### src/rtl/imem_access_pkg.sv
// Shared types and constants for the IMEM access controller.
// Optional checksum outputs are enabled in the top by defining IMEM_CHKSUM_EN.
package imem_access_pkg;

    // IMEM address and data width.
    localparam int IMEM_W = 32;

    // Default byte distance between consecutive instruction words.
    localparam int ADDR_STEP_DEF = 4;

    // Controller states.
    typedef enum logic [2:0] {
        IDLE     = 3'd0,
        LOAD     = 3'd1,
        RD_ISSUE = 3'd2,
        RD_CAPT  = 3'd3,
        OUT_HOLD = 3'd4,
        FIN      = 3'd5
    } state_t;

endpackage

### src/rtl/imem_addr_gen.sv
// Word address / remaining-count tracker for one IMEM block transfer.
// Address arithmetic wraps modulo 2^32 through the natural register width.
module imem_addr_gen
    import imem_access_pkg::*;
#(
    parameter int ADDR_STEP = ADDR_STEP_DEF,
    parameter int CNT_W     = 16
) (
    input  logic              clk,
    input  logic              rst_n,
    input  logic              load,
    input  logic              step,
    input  logic [IMEM_W-1:0] base_addr,
    input  logic [CNT_W-1:0]  word_cnt,
    output logic [IMEM_W-1:0] cur_addr,
    output logic [CNT_W-1:0]  remaining,
    output logic              last,
    output logic              empty
);

    // Capture the block on start, then advance one word per completed transfer.
    // NOTE: sequential state uses non-blocking assignments only, so every
    // flop samples pre-edge values regardless of process ordering.
    always_ff @(posedge clk or negedge rst_n) begin
        if (!rst_n) begin
            cur_addr  <= '0;
            remaining <= '0;
        end else if (load) begin
            cur_addr  <= base_addr;
            remaining <= word_cnt;
        end else if (step) begin
            cur_addr  <= cur_addr + IMEM_W'(ADDR_STEP);
            remaining <= remaining - CNT_W'(1);
        end
    end

    assign last  = (remaining == CNT_W'(1));
    assign empty = (remaining == '0);

endmodule

### src/rtl/imem_access_ctrl.sv
// IMEM initiator: loads a block of words from a valid/ready stream into IMEM,
// or fetches a block back and presents it on a valid/ready output stream.
// Define IMEM_CHKSUM_EN to add running-XOR outputs chk_wr / chk_rd.
module imem_access_ctrl
    import imem_access_pkg::*;
#(
    parameter int ADDR_STEP = ADDR_STEP_DEF,
    parameter int CNT_W     = 16
) (
    input  logic              clk,
    input  logic              rst_n,
    input  logic              start_load,
    input  logic              start_fetch,
    input  logic [IMEM_W-1:0] base_addr,
    input  logic [CNT_W-1:0]  word_cnt,
    input  logic [IMEM_W-1:0] ld_data,
    input  logic              ld_valid,
    output logic              ld_ready,
    output logic [IMEM_W-1:0] instr,
    output logic              instr_valid,
    input  logic              instr_ready,
    output logic              busy,
    output logic              done,
    output logic [IMEM_W-1:0] i_addr,
    output logic              wre,
    output logic [IMEM_W-1:0] wr_data,
    input  logic [IMEM_W-1:0] i_data
`ifdef IMEM_CHKSUM_EN
    ,
    output logic [IMEM_W-1:0] chk_wr,
    output logic [IMEM_W-1:0] chk_rd
`endif
);

    state_t              state;
    state_t              state_nx;
    logic                ag_load;
    logic                ag_step;
    logic [IMEM_W-1:0]   cur_addr;
    logic [CNT_W-1:0]    remaining;
    logic                last;
    logic                empty;

    logic [IMEM_W-1:0]   i_addr_nx;
    logic                wre_nx;
    logic [IMEM_W-1:0]   wr_data_nx;
    logic [IMEM_W-1:0]   instr_nx;
    logic                instr_valid_nx;
    logic                ld_ready_nx;
    logic                busy_nx;
    logic                done_nx;

    imem_addr_gen #(
        .ADDR_STEP (ADDR_STEP),
        .CNT_W     (CNT_W)
    ) u_addr_gen (
        .clk       (clk),
        .rst_n     (rst_n),
        .load      (ag_load),
        .step      (ag_step),
        .base_addr (base_addr),
        .word_cnt  (word_cnt),
        .cur_addr  (cur_addr),
        .remaining (remaining),
        .last      (last),
        .empty     (empty)
    );

    // State register.
    always_ff @(posedge clk or negedge rst_n) begin
        if (!rst_n) begin
            state <= IDLE;
        end else begin
            state <= state_nx;
        end
    end

    // Next state and next values of the registered outputs.
    // NOTE: every signal written here gets a default first so no latch is inferred.
    always_comb begin
        state_nx       = state;
        ag_load        = 1'b0;
        ag_step        = 1'b0;
        i_addr_nx      = i_addr;
        wre_nx         = 1'b0;
        wr_data_nx     = wr_data;
        instr_nx       = instr;
        instr_valid_nx = instr_valid;
        unique case (state)
            IDLE: begin
                // Load wins when both starts arrive together.
                if (start_load || start_fetch) begin
                    ag_load = 1'b1;
                    if (word_cnt == '0) begin
                        state_nx = FIN;
                    end else if (start_load) begin
                        state_nx = LOAD;
                    end else begin
                        state_nx  = RD_ISSUE;
                        i_addr_nx = base_addr;
                    end
                end
            end
            LOAD: begin
                if (ld_valid && ld_ready) begin
                    ag_step    = 1'b1;
                    wre_nx     = 1'b1;
                    i_addr_nx  = cur_addr;
                    wr_data_nx = ld_data;
                    if (last) begin
                        state_nx = FIN;
                    end
                end
            end
            RD_ISSUE: begin
                // i_addr is already on the bus; IMEM returns data next cycle.
                state_nx = RD_CAPT;
            end
            RD_CAPT: begin
                instr_nx       = i_data;
                instr_valid_nx = 1'b1;
                ag_step        = 1'b1;
                state_nx       = OUT_HOLD;
            end
            OUT_HOLD: begin
                if (instr_ready) begin
                    instr_valid_nx = 1'b0;
                    if (!empty) begin
                        state_nx  = RD_ISSUE;
                        i_addr_nx = cur_addr;
                    end else begin
                        state_nx = FIN;
                    end
                end
            end
            FIN: begin
                state_nx = IDLE;
            end
            default: begin
                state_nx = IDLE;
            end
        endcase
    end

    assign ld_ready_nx = (state_nx == LOAD);
    assign busy_nx     = (state_nx != IDLE);
    assign done_nx     = (state == FIN);

    // Output registers; reset drops wre and every other output immediately.
    always_ff @(posedge clk or negedge rst_n) begin
        if (!rst_n) begin
            i_addr      <= '0;
            wre         <= 1'b0;
            wr_data     <= '0;
            instr       <= '0;
            instr_valid <= 1'b0;
            ld_ready    <= 1'b0;
            busy        <= 1'b0;
            done        <= 1'b0;
        end else begin
            i_addr      <= i_addr_nx;
            wre         <= wre_nx;
            wr_data     <= wr_data_nx;
            instr       <= instr_nx;
            instr_valid <= instr_valid_nx;
            ld_ready    <= ld_ready_nx;
            busy        <= busy_nx;
            done        <= done_nx;
        end
    end

`ifdef IMEM_CHKSUM_EN
    // Running XOR of words written by the current load / captured by the current fetch.
    always_ff @(posedge clk or negedge rst_n) begin
        if (!rst_n) begin
            chk_wr <= '0;
            chk_rd <= '0;
        end else begin
            if (state == IDLE && start_load) begin
                chk_wr <= '0;
            end else if (wre_nx) begin
                chk_wr <= chk_wr ^ ld_data;
            end
            if (state == IDLE && start_fetch && !start_load) begin
                chk_rd <= '0;
            end else if (state == RD_CAPT) begin
                chk_rd <= chk_rd ^ i_data;
            end
        end
    end
`endif

endmodule

### config.mk
export PLATFORM = ihp-sg13g2
export DESIGN_NAME = imem_access_ctrl
export DESIGN_NICKNAME = d
export VERILOG_FILES = /design/src/rtl/imem_access_pkg.sv /design/src/rtl/imem_addr_gen.sv /design/src/rtl/imem_access_ctrl.sv
export SDC_FILE = /design/constraint.sdc
export NUM_CORES = 1
export LEC_CHECK = 0
export BUFFER_PORTS_ARGS = -buffer_cell sg13g2_buf_2
export CAP_MARGIN = 10
export CORE_MARGIN = 20
export CORE_UTILIZATION = 25
export CTS_CLUSTER_SIZE = 6
export DETAILED_ROUTE_END_ITERATION = 16
export SLEW_MARGIN = 20
export SYNTH_ARGS = -nofsm -noshare
export SYNTH_HDL_FRONTEND = slang
export SYNTH_SLANG_ARGS = --single-unit
### constraint.sdc
create_clock -name clk -period 1.25 [get_ports clk]
set_clock_uncertainty 0.05 [all_clocks]
set_input_delay 0.25 -clock clk [delete_from_list [all_inputs] [get_ports clk]]
set_output_delay 0.25 -clock clk [all_outputs]
set_load 0.05 [all_outputs]
==> results of run 1 <==
==> routing by layer <==
metal | GRT usage (%) | part of all wire, % | vias up
Metal1 | - | - | 3384
Metal2 | 14.34 | 53 | 2781
Metal3 | 9.702 | 46 | 89
Metal4 | 0 | 1.5 | 0
Metal5 | 0 | 0 | -
==> power by group through the flow <==
| stage | clock network [mW] | logic [mW] | registers [mW] |
|---|---|---|---|
| CTS | 5.62 | 9.56 | 10.6 |
| global placement | 0 | 9.24 | 10.6 |
| detailed placement | 0 | 9.29 | 10.7 |
| floorplan | 0 | 3.70 | 13.1 |
| finish | 5.53 | 9.79 | 10.6 |
| global route | 5.84 | 10.5 | 10.8 |
==> registers in the layout, indices dropped and copies added (netlist names) <==
register and flops:
ld_ready 1, wr_data 32, instr 32, instr_valid 1
wre 1, u_addr_gen.cur_addr 32, state 3, done 1
u_addr_gen.remaining 16, busy 1, i_addr 32
==> metrics by stage <==
step | hold WS, ns | setup TNS [ns] | util (%) | setup slack (ns)
after floorplan | 0.2391 | -0.5788 | - | -0.01739
after global placement | 0.2378 | -11.19 | 31.83 | -0.3196
after detailed placement | 0.2483 | -11.89 | 31.87 | -0.3368
after CTS | 0.0002079 | -1.772 | 36.11 | -0.06382
after global routing | 0.0001542 | -6.584 | 37.62 | -0.1619
final | 0.02335 | -1.810 | 37.62 | -0.06876
==> critical path, delay by kind of cell (launching register included) <==
| family | cells | cell delay [ns] |
|---|---|---|
| DFF | 1 | 0.18 |
| AOI/OAI and AO/OA | 2 | 0.16 |
| and+or+nand+nor | 2 | 0.46 |
| muxes | 1 | 0.13 |
| buffers and inverters | 2 | 0.21 |
==> worst min-delay path by stage <==
stage | from | endpoint | slack, ns | depth (start not counted)
finish | ld_data[18] | wr_data[18] | 0.02 | 2
CTS | i_data[1] | instr[1] | 0.0002 | 2
global placement | instr_valid | instr_valid | 0.24 | 2
global route | ld_data[18] | wr_data[18] | 0.0002 | 2
floorplan | u_addr_gen.remaining[15] | u_addr_gen.remaining[15] | 0.24 | 2
detailed placement | instr_valid | instr_valid | 0.25 | 2
==> cell usage after synthesis (all sizes together) <==
library cell,n
a21o,5
a21oi,14
a221oi,1
a22oi,5
and2,12
and3,2
and4,2
buf,48
dfrbpq,152
inv,12
mux2,132
nand2,63
nand2b,9
nand3,19
nand3b,3
nand4,19
nor2,13
nor2b,9
nor3,6
nor4,18
o21ai,53
or2,8
or3,6
or4,6
xnor2,14
xor2,7
==> cells by family (layout without fill, tap and decap cells) <==
kind of cell	Yosys count	in the layout	synth area share [%]
and+or+nand+nor	195	195	13.65
DFF	152	152	55.69
muxes	132	132	17.93
AOI/OAI and AO/OA	78	78	5.576
buffers and inverters	60	564	4.872
xor gates and xnor gates	21	21	2.280
==> placed cells by master, fill, tap and decap left out, types with 2 or more instances in the layout <==
cell type and count:
xnor2_1 14, nand2_1 60, or3_1 6, nor3_2 4, or4_1 6, o21ai_1 53
buf_2 250, buf_1 145, buf_16 20, buf_8 57, or2_1 7, inv_1 20
nor2b_1 7, nand2_2 3, a21oi_2 4, and4_1 2, nand2b_1 9, a21oi_1 10
a22oi_1 5, nor2b_2 2, buf_4 13, nor3_1 2, xor2_1 7, nand4_1 19
nand3_1 19, mux2_1 131, nor4_1 8, dfrbpq_1 144, dfrbpq_2 8, nand3b_1 3
nor2_1 12, a21o_1 5, and2_1 12, dlygate4sd3_1 59, nor4_2 10
==> layout make-up <==
class                   instances  area share [%]
flip-flops and latches        152           37.87
multi-input cells             426           27.45
repair buffers                494           26.46
clock buffers                  50           7.672
inverters                      12          0.3316
clock inverters                 8          0.2210
==> repair_timing <==
action                                 CTS  global route
setup buffers                           10            23
pin swaps                               25            20
setup endpoints to repair               60            98
hold buffers                            29            30
resized for setup                       13            38
endpoints found under the hold margin   29            30
==> impl_results.md, run 1 <==
- CTS tree: done
- Hold Fails Final Rpt: 0
- Cell internal pwr: 18.00 mW
- Slowest Stage Delay on Critical Path: 0.24 ns
- Post-Syn Instances: 638
- RSZ-0062 raised after global routing: true
- Area grow syn2layout: 47.35%
- GP Congestion: 0.5182
- Seq/Total Area, Yosys: 55.69%
- Max VDD drop: 24.60 mV
- Gate power share: 37.8%
- DRC viols: 0
- Clock Sinks: 152
- DR WL Metal4: 504 um
- FILL cells: 3200
- Post-route ant nets: 0
- Cell area after synthesis: 13370 um^2
- Largest net degree at the start of global routing: 17
- Root Driver: buf_8
- Syn nets: 756
- Sequential share of power: 40.9%
- Yosys warns: 1
- Max-slew violations: 0
- CP arrival: 1.52 ns
- Worst-path clk slew: 0.03 ns
- Initial antenna violation count: 0
- Worst r2r dst: i_addr[1]
- RR Startpoint: u_addr_gen.remaining[8]
- Synth top area cells: dfrbpq_1, mux2_1, o21ai_1
- Clock Power Share: 21.3%
- Final min period: 1.319 ns
- Worst Hold Class: input port to register
- Core area: 52360 um^2
- Wire length per cell: 29.74 um
- DIE WIDTH: 271.3 um
- CP Cell Sequence: or4_1, or4_1, a21oi_2, a21oi_2, buf_8, buf_16, mux2_1
- Diode count: 0
- Hpwl dp: 26410 um
- Max Freq: 758.3 MHz
- R2R depth: 7
- Max-fanout violation count: 1
- Startpoint Class: register
- Largest area contributor in the netlist: dfrbpq_1
- Die Ht: 271.3 um
- H-tree lvl count: 5
- Kind of critical path: register to register
- Unique masters post-synth: 36
- Slowest cell on crit path: or4_1
- Required @ worst endpoint: 1.45 ns
- Row Count: 60
- Metal2 Routed Length: 17870 um
- Final Setup Violations: 42
- Sw power: 7.921 mW
- Vias post-DR: 6254
- Vias in the first global route: 6576
- First-pass GRT wire length: 48560 um
- Cells after DPL: 1002
- Register-to-register setup slack: -0.07 ns
- GRT overflow: 0
- Clk buf depth: 3
- Worst setup margin: -0.06876 ns
- #FFs+latches synth: 152
- Critical Path End: i_addr[1]
- Multi-input logic area: 5407 um^2
- Worst-Margin Slew: 0.2301 ns
- Period utilization: 105.5%
- Starting Density: 25.53%
- Final Instance Count excl. Fillers: 1142
- Die area: 73580 um^2
- Boundary pin count: 219
- Final instance area: 19700 um^2
- Critical Path End Type: register
- Vias per inst: 5.476
- DP Area: 16690 um^2
- Port bufs: 218
- Pwr Density: 1316 nW/um^2
- Switching Fraction: 30.56%
- Normalized max-slew margin: 90.82%
- Routed wl Metal3: 15590 um
- Total track usage: 5.895%
- Lkg Pwr: 2215 nW
- Max-cap violation count: 0
- Layout cell share with drive strength beyond 1: 32.84%
- # Taps: 0
- Num CTS Buffers: 49
- Design Power: 25.92 mW
- Status: complete, but fails checks
- Critical Path Source: u_addr_gen.remaining[8]
- Total wire length: 33970 um
- DRT Pass-1 Iters: 4
- Iteration-0 DRC count of the detailed router: 254
- Clock Latency Late Sink: 0.37 ns
- Fin nets: 1253
- Register area: 7461 um^2
- Crit path max fanout: 8
- Synthesized area per cell: 20.96 um^2
- Yosys top cell area share: 55.69%
- Failing checks: max-fanout violations, negative setup slack
No activity file was read; power rests on OpenSTA's default activity.
==> inputs of run 2 (changes only) <==
Settings changed: RECOVER_POWER set to 50, SKIP_CTS_REPAIR_TIMING set to 1.
==> impl_results.md, run 2 (synthesis results as in run 1) <==
- Commonest cells after routing, fill and taps aside: buf_2, buf_1, dfrbpq_1
- Vias per inst: 5.471 (about the same)
- Final min period: 1.324 ns (+0.005232 ns)
- Worst setup margin: -0.07400 ns (-0.005232 ns)
- Worst-Margin Slew: 0.2357 ns (+0.005546 ns)
- Port bufs: 218 (unchanged)
- Layout cell share with drive strength beyond 1: 31.23% (-1.6 points)
- CP arrival: 1.52 ns (about the same)
- Clk buf depth: 3 (unchanged)
- Area grow syn2layout: 48.77%
- Metal3 usage: 9.688% (-0.014 points)
- Vias post-DR: 6325 (+1.1%)
- Die Ht: 271.3 um (unchanged)
- Final instance area: 19890 um^2 (+0.97%)
- Wire length per cell: 29.63 um (-0.39%)
- Largest net degree at the start of global routing: 17 (unchanged)
- Commonest non-fill, non-tap cell in the layout: buf_2
- GP Congestion: 0.5182 (unchanged)
- Vias in the first global route: 6441 (-2.1%)
- Max-cap violation count: 0 (unchanged)
- Pwr Density: 1311 nW/um^2 (-0.35%)
- Num CTS Buffers: 49 (unchanged)
- Starting Density: 25.53% (unchanged)
- Worst-path clk slew: 0.03 ns (about the same)
- Critical Path End Type: register
- Max VDD drop: 24.70 mV (+0.44%)
- Metal2 Usage GRT: 13.83% (-0.51 points)
- Max-fanout violation count: 1 (unchanged)
- Total wire length: 34250 um (+0.83%)
- DR WL Metal4: 519 um (+3.0%)
- Kind of critical path: register to register
- Routing usage on Metal4: 0% (unchanged)
- Worst Hold Class: input port to register
- Fin nets: 1267 (+1.1%)
- Routed wl Metal3: 15610 um (+0.15%)
- DIE WIDTH: 271.3 um (unchanged)
- First-pass GRT wire length: 47510 um (-2.2%)
- Normalized max-slew margin: 90.60% (-0.22 points)
- Diode count: 0 (unchanged)
- Lkg Pwr: 2208 nW (-0.35%)
- Row Count: 60 (unchanged)
- H-tree lvl count: 5 (unchanged)
- Die area: 73580 um^2 (unchanged)
- Max-slew violations: 0 (unchanged)
- Design Power: 26.08 mW (+0.62%)
- Max Freq: 755.3 MHz (-0.40%)
- Root Driver: buf_8
- DRC viols: 0 (unchanged)
- DP Area: 16690 um^2 (unchanged)
- Iteration-0 DRC count of the detailed router: 210 (-17%)
- RSZ-0062 raised after global routing: true
- Boundary pin count: 219 (unchanged)
- # Taps: 0 (unchanged)
- Hpwl dp: 26410 um (unchanged)
- Clock Latency Late Sink: 0.37 ns (about the same)
- Initial antenna violation count: 0 (unchanged)
- Hold Fails Final Rpt: 0 (unchanged)
- Core area: 52360 um^2 (unchanged)
- Total track usage: 5.778% (-0.12 points)
- Startpoint Class: register
- Final Setup Violations: 59 (+40%)
- DRT Pass-1 Iters: 4 (unchanged)
- Status: complete, but fails checks
- Failing checks: max-fanout violations, negative setup slack
- Most Crowded Layer GR: Metal2
- GRT overflow: 0 (unchanged)
- Crit path max fanout: 6 (-2)
- Metal2 Routed Length: 18110 um (+1.3%)
- Period utilization: 105.9% (+0.42 points)
- Clock Sinks: 152 (unchanged)
- Required @ worst endpoint: 1.44 ns (about the same)
- CTS tree: done
- Post-route ant nets: 0 (unchanged)
[run 2: changes by cell type in the layout (fill, tap and decap cells not counted), sizes merged]
cell and change:
buf +15, dlygate4sd3 -1
[run 2: through the flow]
step                cells  worst slack [ns]  hold WS [ns]  setup TNS [ns]  util (%)
detailed placement   1002           -0.3368        0.2483          -11.89     31.87
global placement      999           -0.3196        0.2378          -11.19     31.83
floorplan             638          -0.01739        0.2391         -0.5788         -
global route         1156           -0.1671      0.001053          -11.24     37.99
finish               1156          -0.07400       0.02519          -1.880     37.99
CTS                  1060          -0.08910      -0.02840          -2.755     34.84
[run 2: path summary, 6_finish.rpt]
check / from / end / slack [ns] / cells past startpoint
max reg2reg: u_addr_gen.cur_addr[8] / u_addr_gen.cur_addr[24] / -0.07 / 8
max in group asynchronous: rst_n / i_addr[8] / 0.31 / 5
min in group asynchronous: rst_n / u_addr_gen.cur_addr[24] / 0.34 / 2
min reg2reg: instr_valid / instr_valid / 0.25 / 2
max: u_addr_gen.cur_addr[8] / u_addr_gen.cur_addr[24] / -0.07 / 8
min: base_addr[3] / u_addr_gen.cur_addr[3] / 0.03 / 3
[run 2: layout make-up]
class	count	area, um^2
clock buffer	50	1511
multi-input combinational	426	5400
timing repair buffer	508	5414
inverter	12	65.32
clock inverter	8	43.55
fill	3190	32470
sequential	152	7457
[run 2: worst max-delay path, cell delays in order, from the launching register on]
cell and delay [ns]:
dfrbpq_2 0.18, nand4_1 0.16, nor4_2 0.21, buf_8 0.13
buf_1 0.08, buf_1 0.07, nand4_1 0.11, mux2_1 0.16
o21ai_1 0.05
[run 2: routing by layer]
layer / vias up / part of all wire [%]
Metal5: - / 0.026
Metal4: 3 / 1.5
Metal3: 86 / 46
Metal2: 2821 / 53
Metal1: 3415 / -
[run 2: power by group]
part / internal [mW] / switching (mW) / total (mW)
Combinational: 4.51 / 5.46 / 9.97
Clock: 3.82 / 1.70 / 5.52
Sequential: 9.81 / 0.789 / 10.6
==> inputs of run 3 (changes only) <==
Settings changed: CORE_UTILIZATION 25 to 53, PLACE_DENSITY set to 0.82.
Clock period 1.25 ns to 1.31 ns, I/O delays scaled along.
==> impl_results.md, run 3 (synthesis results as in run 1) <==
- Status: complete, but fails checks
- Failing checks: max-fanout violations
- Crit path max fanout: 5 (-1)
- Final min period: 1.297 ns (-0.02703 ns)
- Diode count: 0 (unchanged)
- GP Congestion: 0.5562 (+7.3%)
- Final Setup Violations: 0 (-100%)
- DRT Pass-1 Iters: 4 (unchanged)
- Clk buf depth: 3 (unchanged)
- Die area: 39530 um^2 (-46%)
- FILL cells: 1059 (-67%)
- Area grow syn2layout: 35.19%
- Hpwl dp: 22890 um (-13%)
- Critical Path End Type: register
- Post-route ant nets: 0 (unchanged)
- First-pass GRT wire length: 43340 um (-8.8%)
- Design Power: 23.93 mW (-8.3%)
- Starting Density: 54.46% (+29 points)
- Fin nets: 1160 (-8.4%)
- Required @ worst endpoint: 1.51 ns (+0.07 ns)
- GRT overflow: 0 (unchanged)
- Clock Latency Late Sink: 0.37 ns (about the same)
- Total track usage: 9.641% (+3.9 points)
- Core area: 24550 um^2 (-53%)
- Num CTS Buffers: 49 (unchanged)
- Worst-Margin Slew: 0.2795 ns (+0.04383 ns)
- Largest net degree at the start of global routing: 17 (unchanged)
- Total wire length: 29510 um (-14%)
- Wire length per cell: 28.16 um (-4.9%)
- # Taps: 0 (unchanged)
- Die Ht: 198.8 um (-27%)
- H-tree lvl count: 5 (unchanged)
- Max-slew violations: 0 (unchanged)
- Commonest non-fill, non-tap cell in the layout: buf_2
- RSZ-0062 raised after global routing: true
- Max VDD drop: 21.40 mV (-13%)
- Kind of critical path: register to register
- Lkg Pwr: 559.6 nW (-75%)
- CP arrival: 1.49 ns (-0.03 ns)
- Startpoint Class: register
- Row Count: 41 (-32%)
- Iteration-0 DRC count of the detailed router: 213 (+1.4%)
- Max Freq: 771.0 MHz (+2.1%)
- Vias post-DR: 6003 (-5.1%)
- Max-cap violation count: 0 (unchanged)
- Hold Fails Final Rpt: 0 (unchanged)
- Vias per inst: 5.728 (+4.7%)
- Boundary pin count: 219 (unchanged)
- Worst Hold Class: input port to register
- Pwr Density: 1324 nW/um^2 (+0.95%)
- Max-fanout violation count: 1 (unchanged)
- DIE WIDTH: 198.8 um (-27%)
- Commonest cells after routing, fill and taps aside: buf_2, buf_1, dfrbpq_1
- Normalized max-slew margin: 88.85% (-1.7 points)
- Initial antenna violation count: 0 (unchanged)
- Layout cell share with drive strength beyond 1: 29.29% (-1.9 points)
- Root Driver: buf_8
- DRC viols: 0 (unchanged)
- Final hold slack: 0.01950 ns (-0.005691 ns)
- Worst-path clk slew: 0.03 ns (about the same)
- Clock Sinks: 152 (unchanged)
- Period utilization: 99.00% (-6.9 points)
- CTS tree: done
- Vias in the first global route: 6191 (-3.9%)
- Port bufs: 218 (unchanged)
## run 3: cell types whose count changed in the layout (fill, tap and decap cells not counted), sizes merged
cell and change:
buf -53, dlygate4sd3 -55
## run 3: worst paths after layout
path	from	to	slack, ns	cells after the start
worst max-delay path	u_addr_gen.cur_addr[20]	u_addr_gen.cur_addr[31]	0.01	6
worst min-delay path	base_addr[6]	u_addr_gen.cur_addr[6]	0.02	3
worst max register to register	u_addr_gen.cur_addr[20]	u_addr_gen.cur_addr[31]	0.01	6
worst min register to register	instr_valid	instr_valid	0.25	2
max in group asynchronous	rst_n	u_addr_gen.cur_addr[18]	0.46	3
min in group asynchronous	rst_n	i_addr[11]	0.18	1
## run 3: power by group
part / internal (mW) / switching, mW
sequential: 9.36 / 0.793
combinational: 3.59 / 5.00
clock: 3.63 / 1.56
total: 16.6 / 7.34
## run 3: metrics by stage
step                setup slack (ns)  cell area (um^2)  setup TNS (ns)  cells  util (%)
finish                       0.01304             18080               0   1048     73.63
global route                -0.05558             18080          -1.885   1048     73.63
CTS                         -0.08370             17750          -3.010   1030     72.30
detailed placement           -0.1829             16200          -6.677    973     65.99
global placement             -0.1600             16200          -5.767    973     65.99
floorplan                   0.005097             13370               0    638         -
## run 3: cell type report
cell class                      count  area (um^2)  share of cell area [%]
Sequential cell                   152         7454                   41.24
Timing Repair Buffer              401         3654                   20.22
Clock inverter                      8        43.55                  0.2409
Inverter                           12        65.32                  0.3614
Multi-Input combinational cell    426         5354                   29.62
Clock buffer                       49         1504                   8.322
## run 3: critical path, cell delays in order (launching register included)
cell	delay [ns]
dfrbpq_1	0.20
nand4_1	0.21
buf_1	0.16
nor4_1	0.18
nand4_1	0.17
mux2_1	0.16
o21ai_1	0.05
## run 3: layer usage
metal	routed length, um	track usage (%)
Metal4	619	0
Metal2	16310	24.99
Metal3	12580	14.74
Metal5	0	0
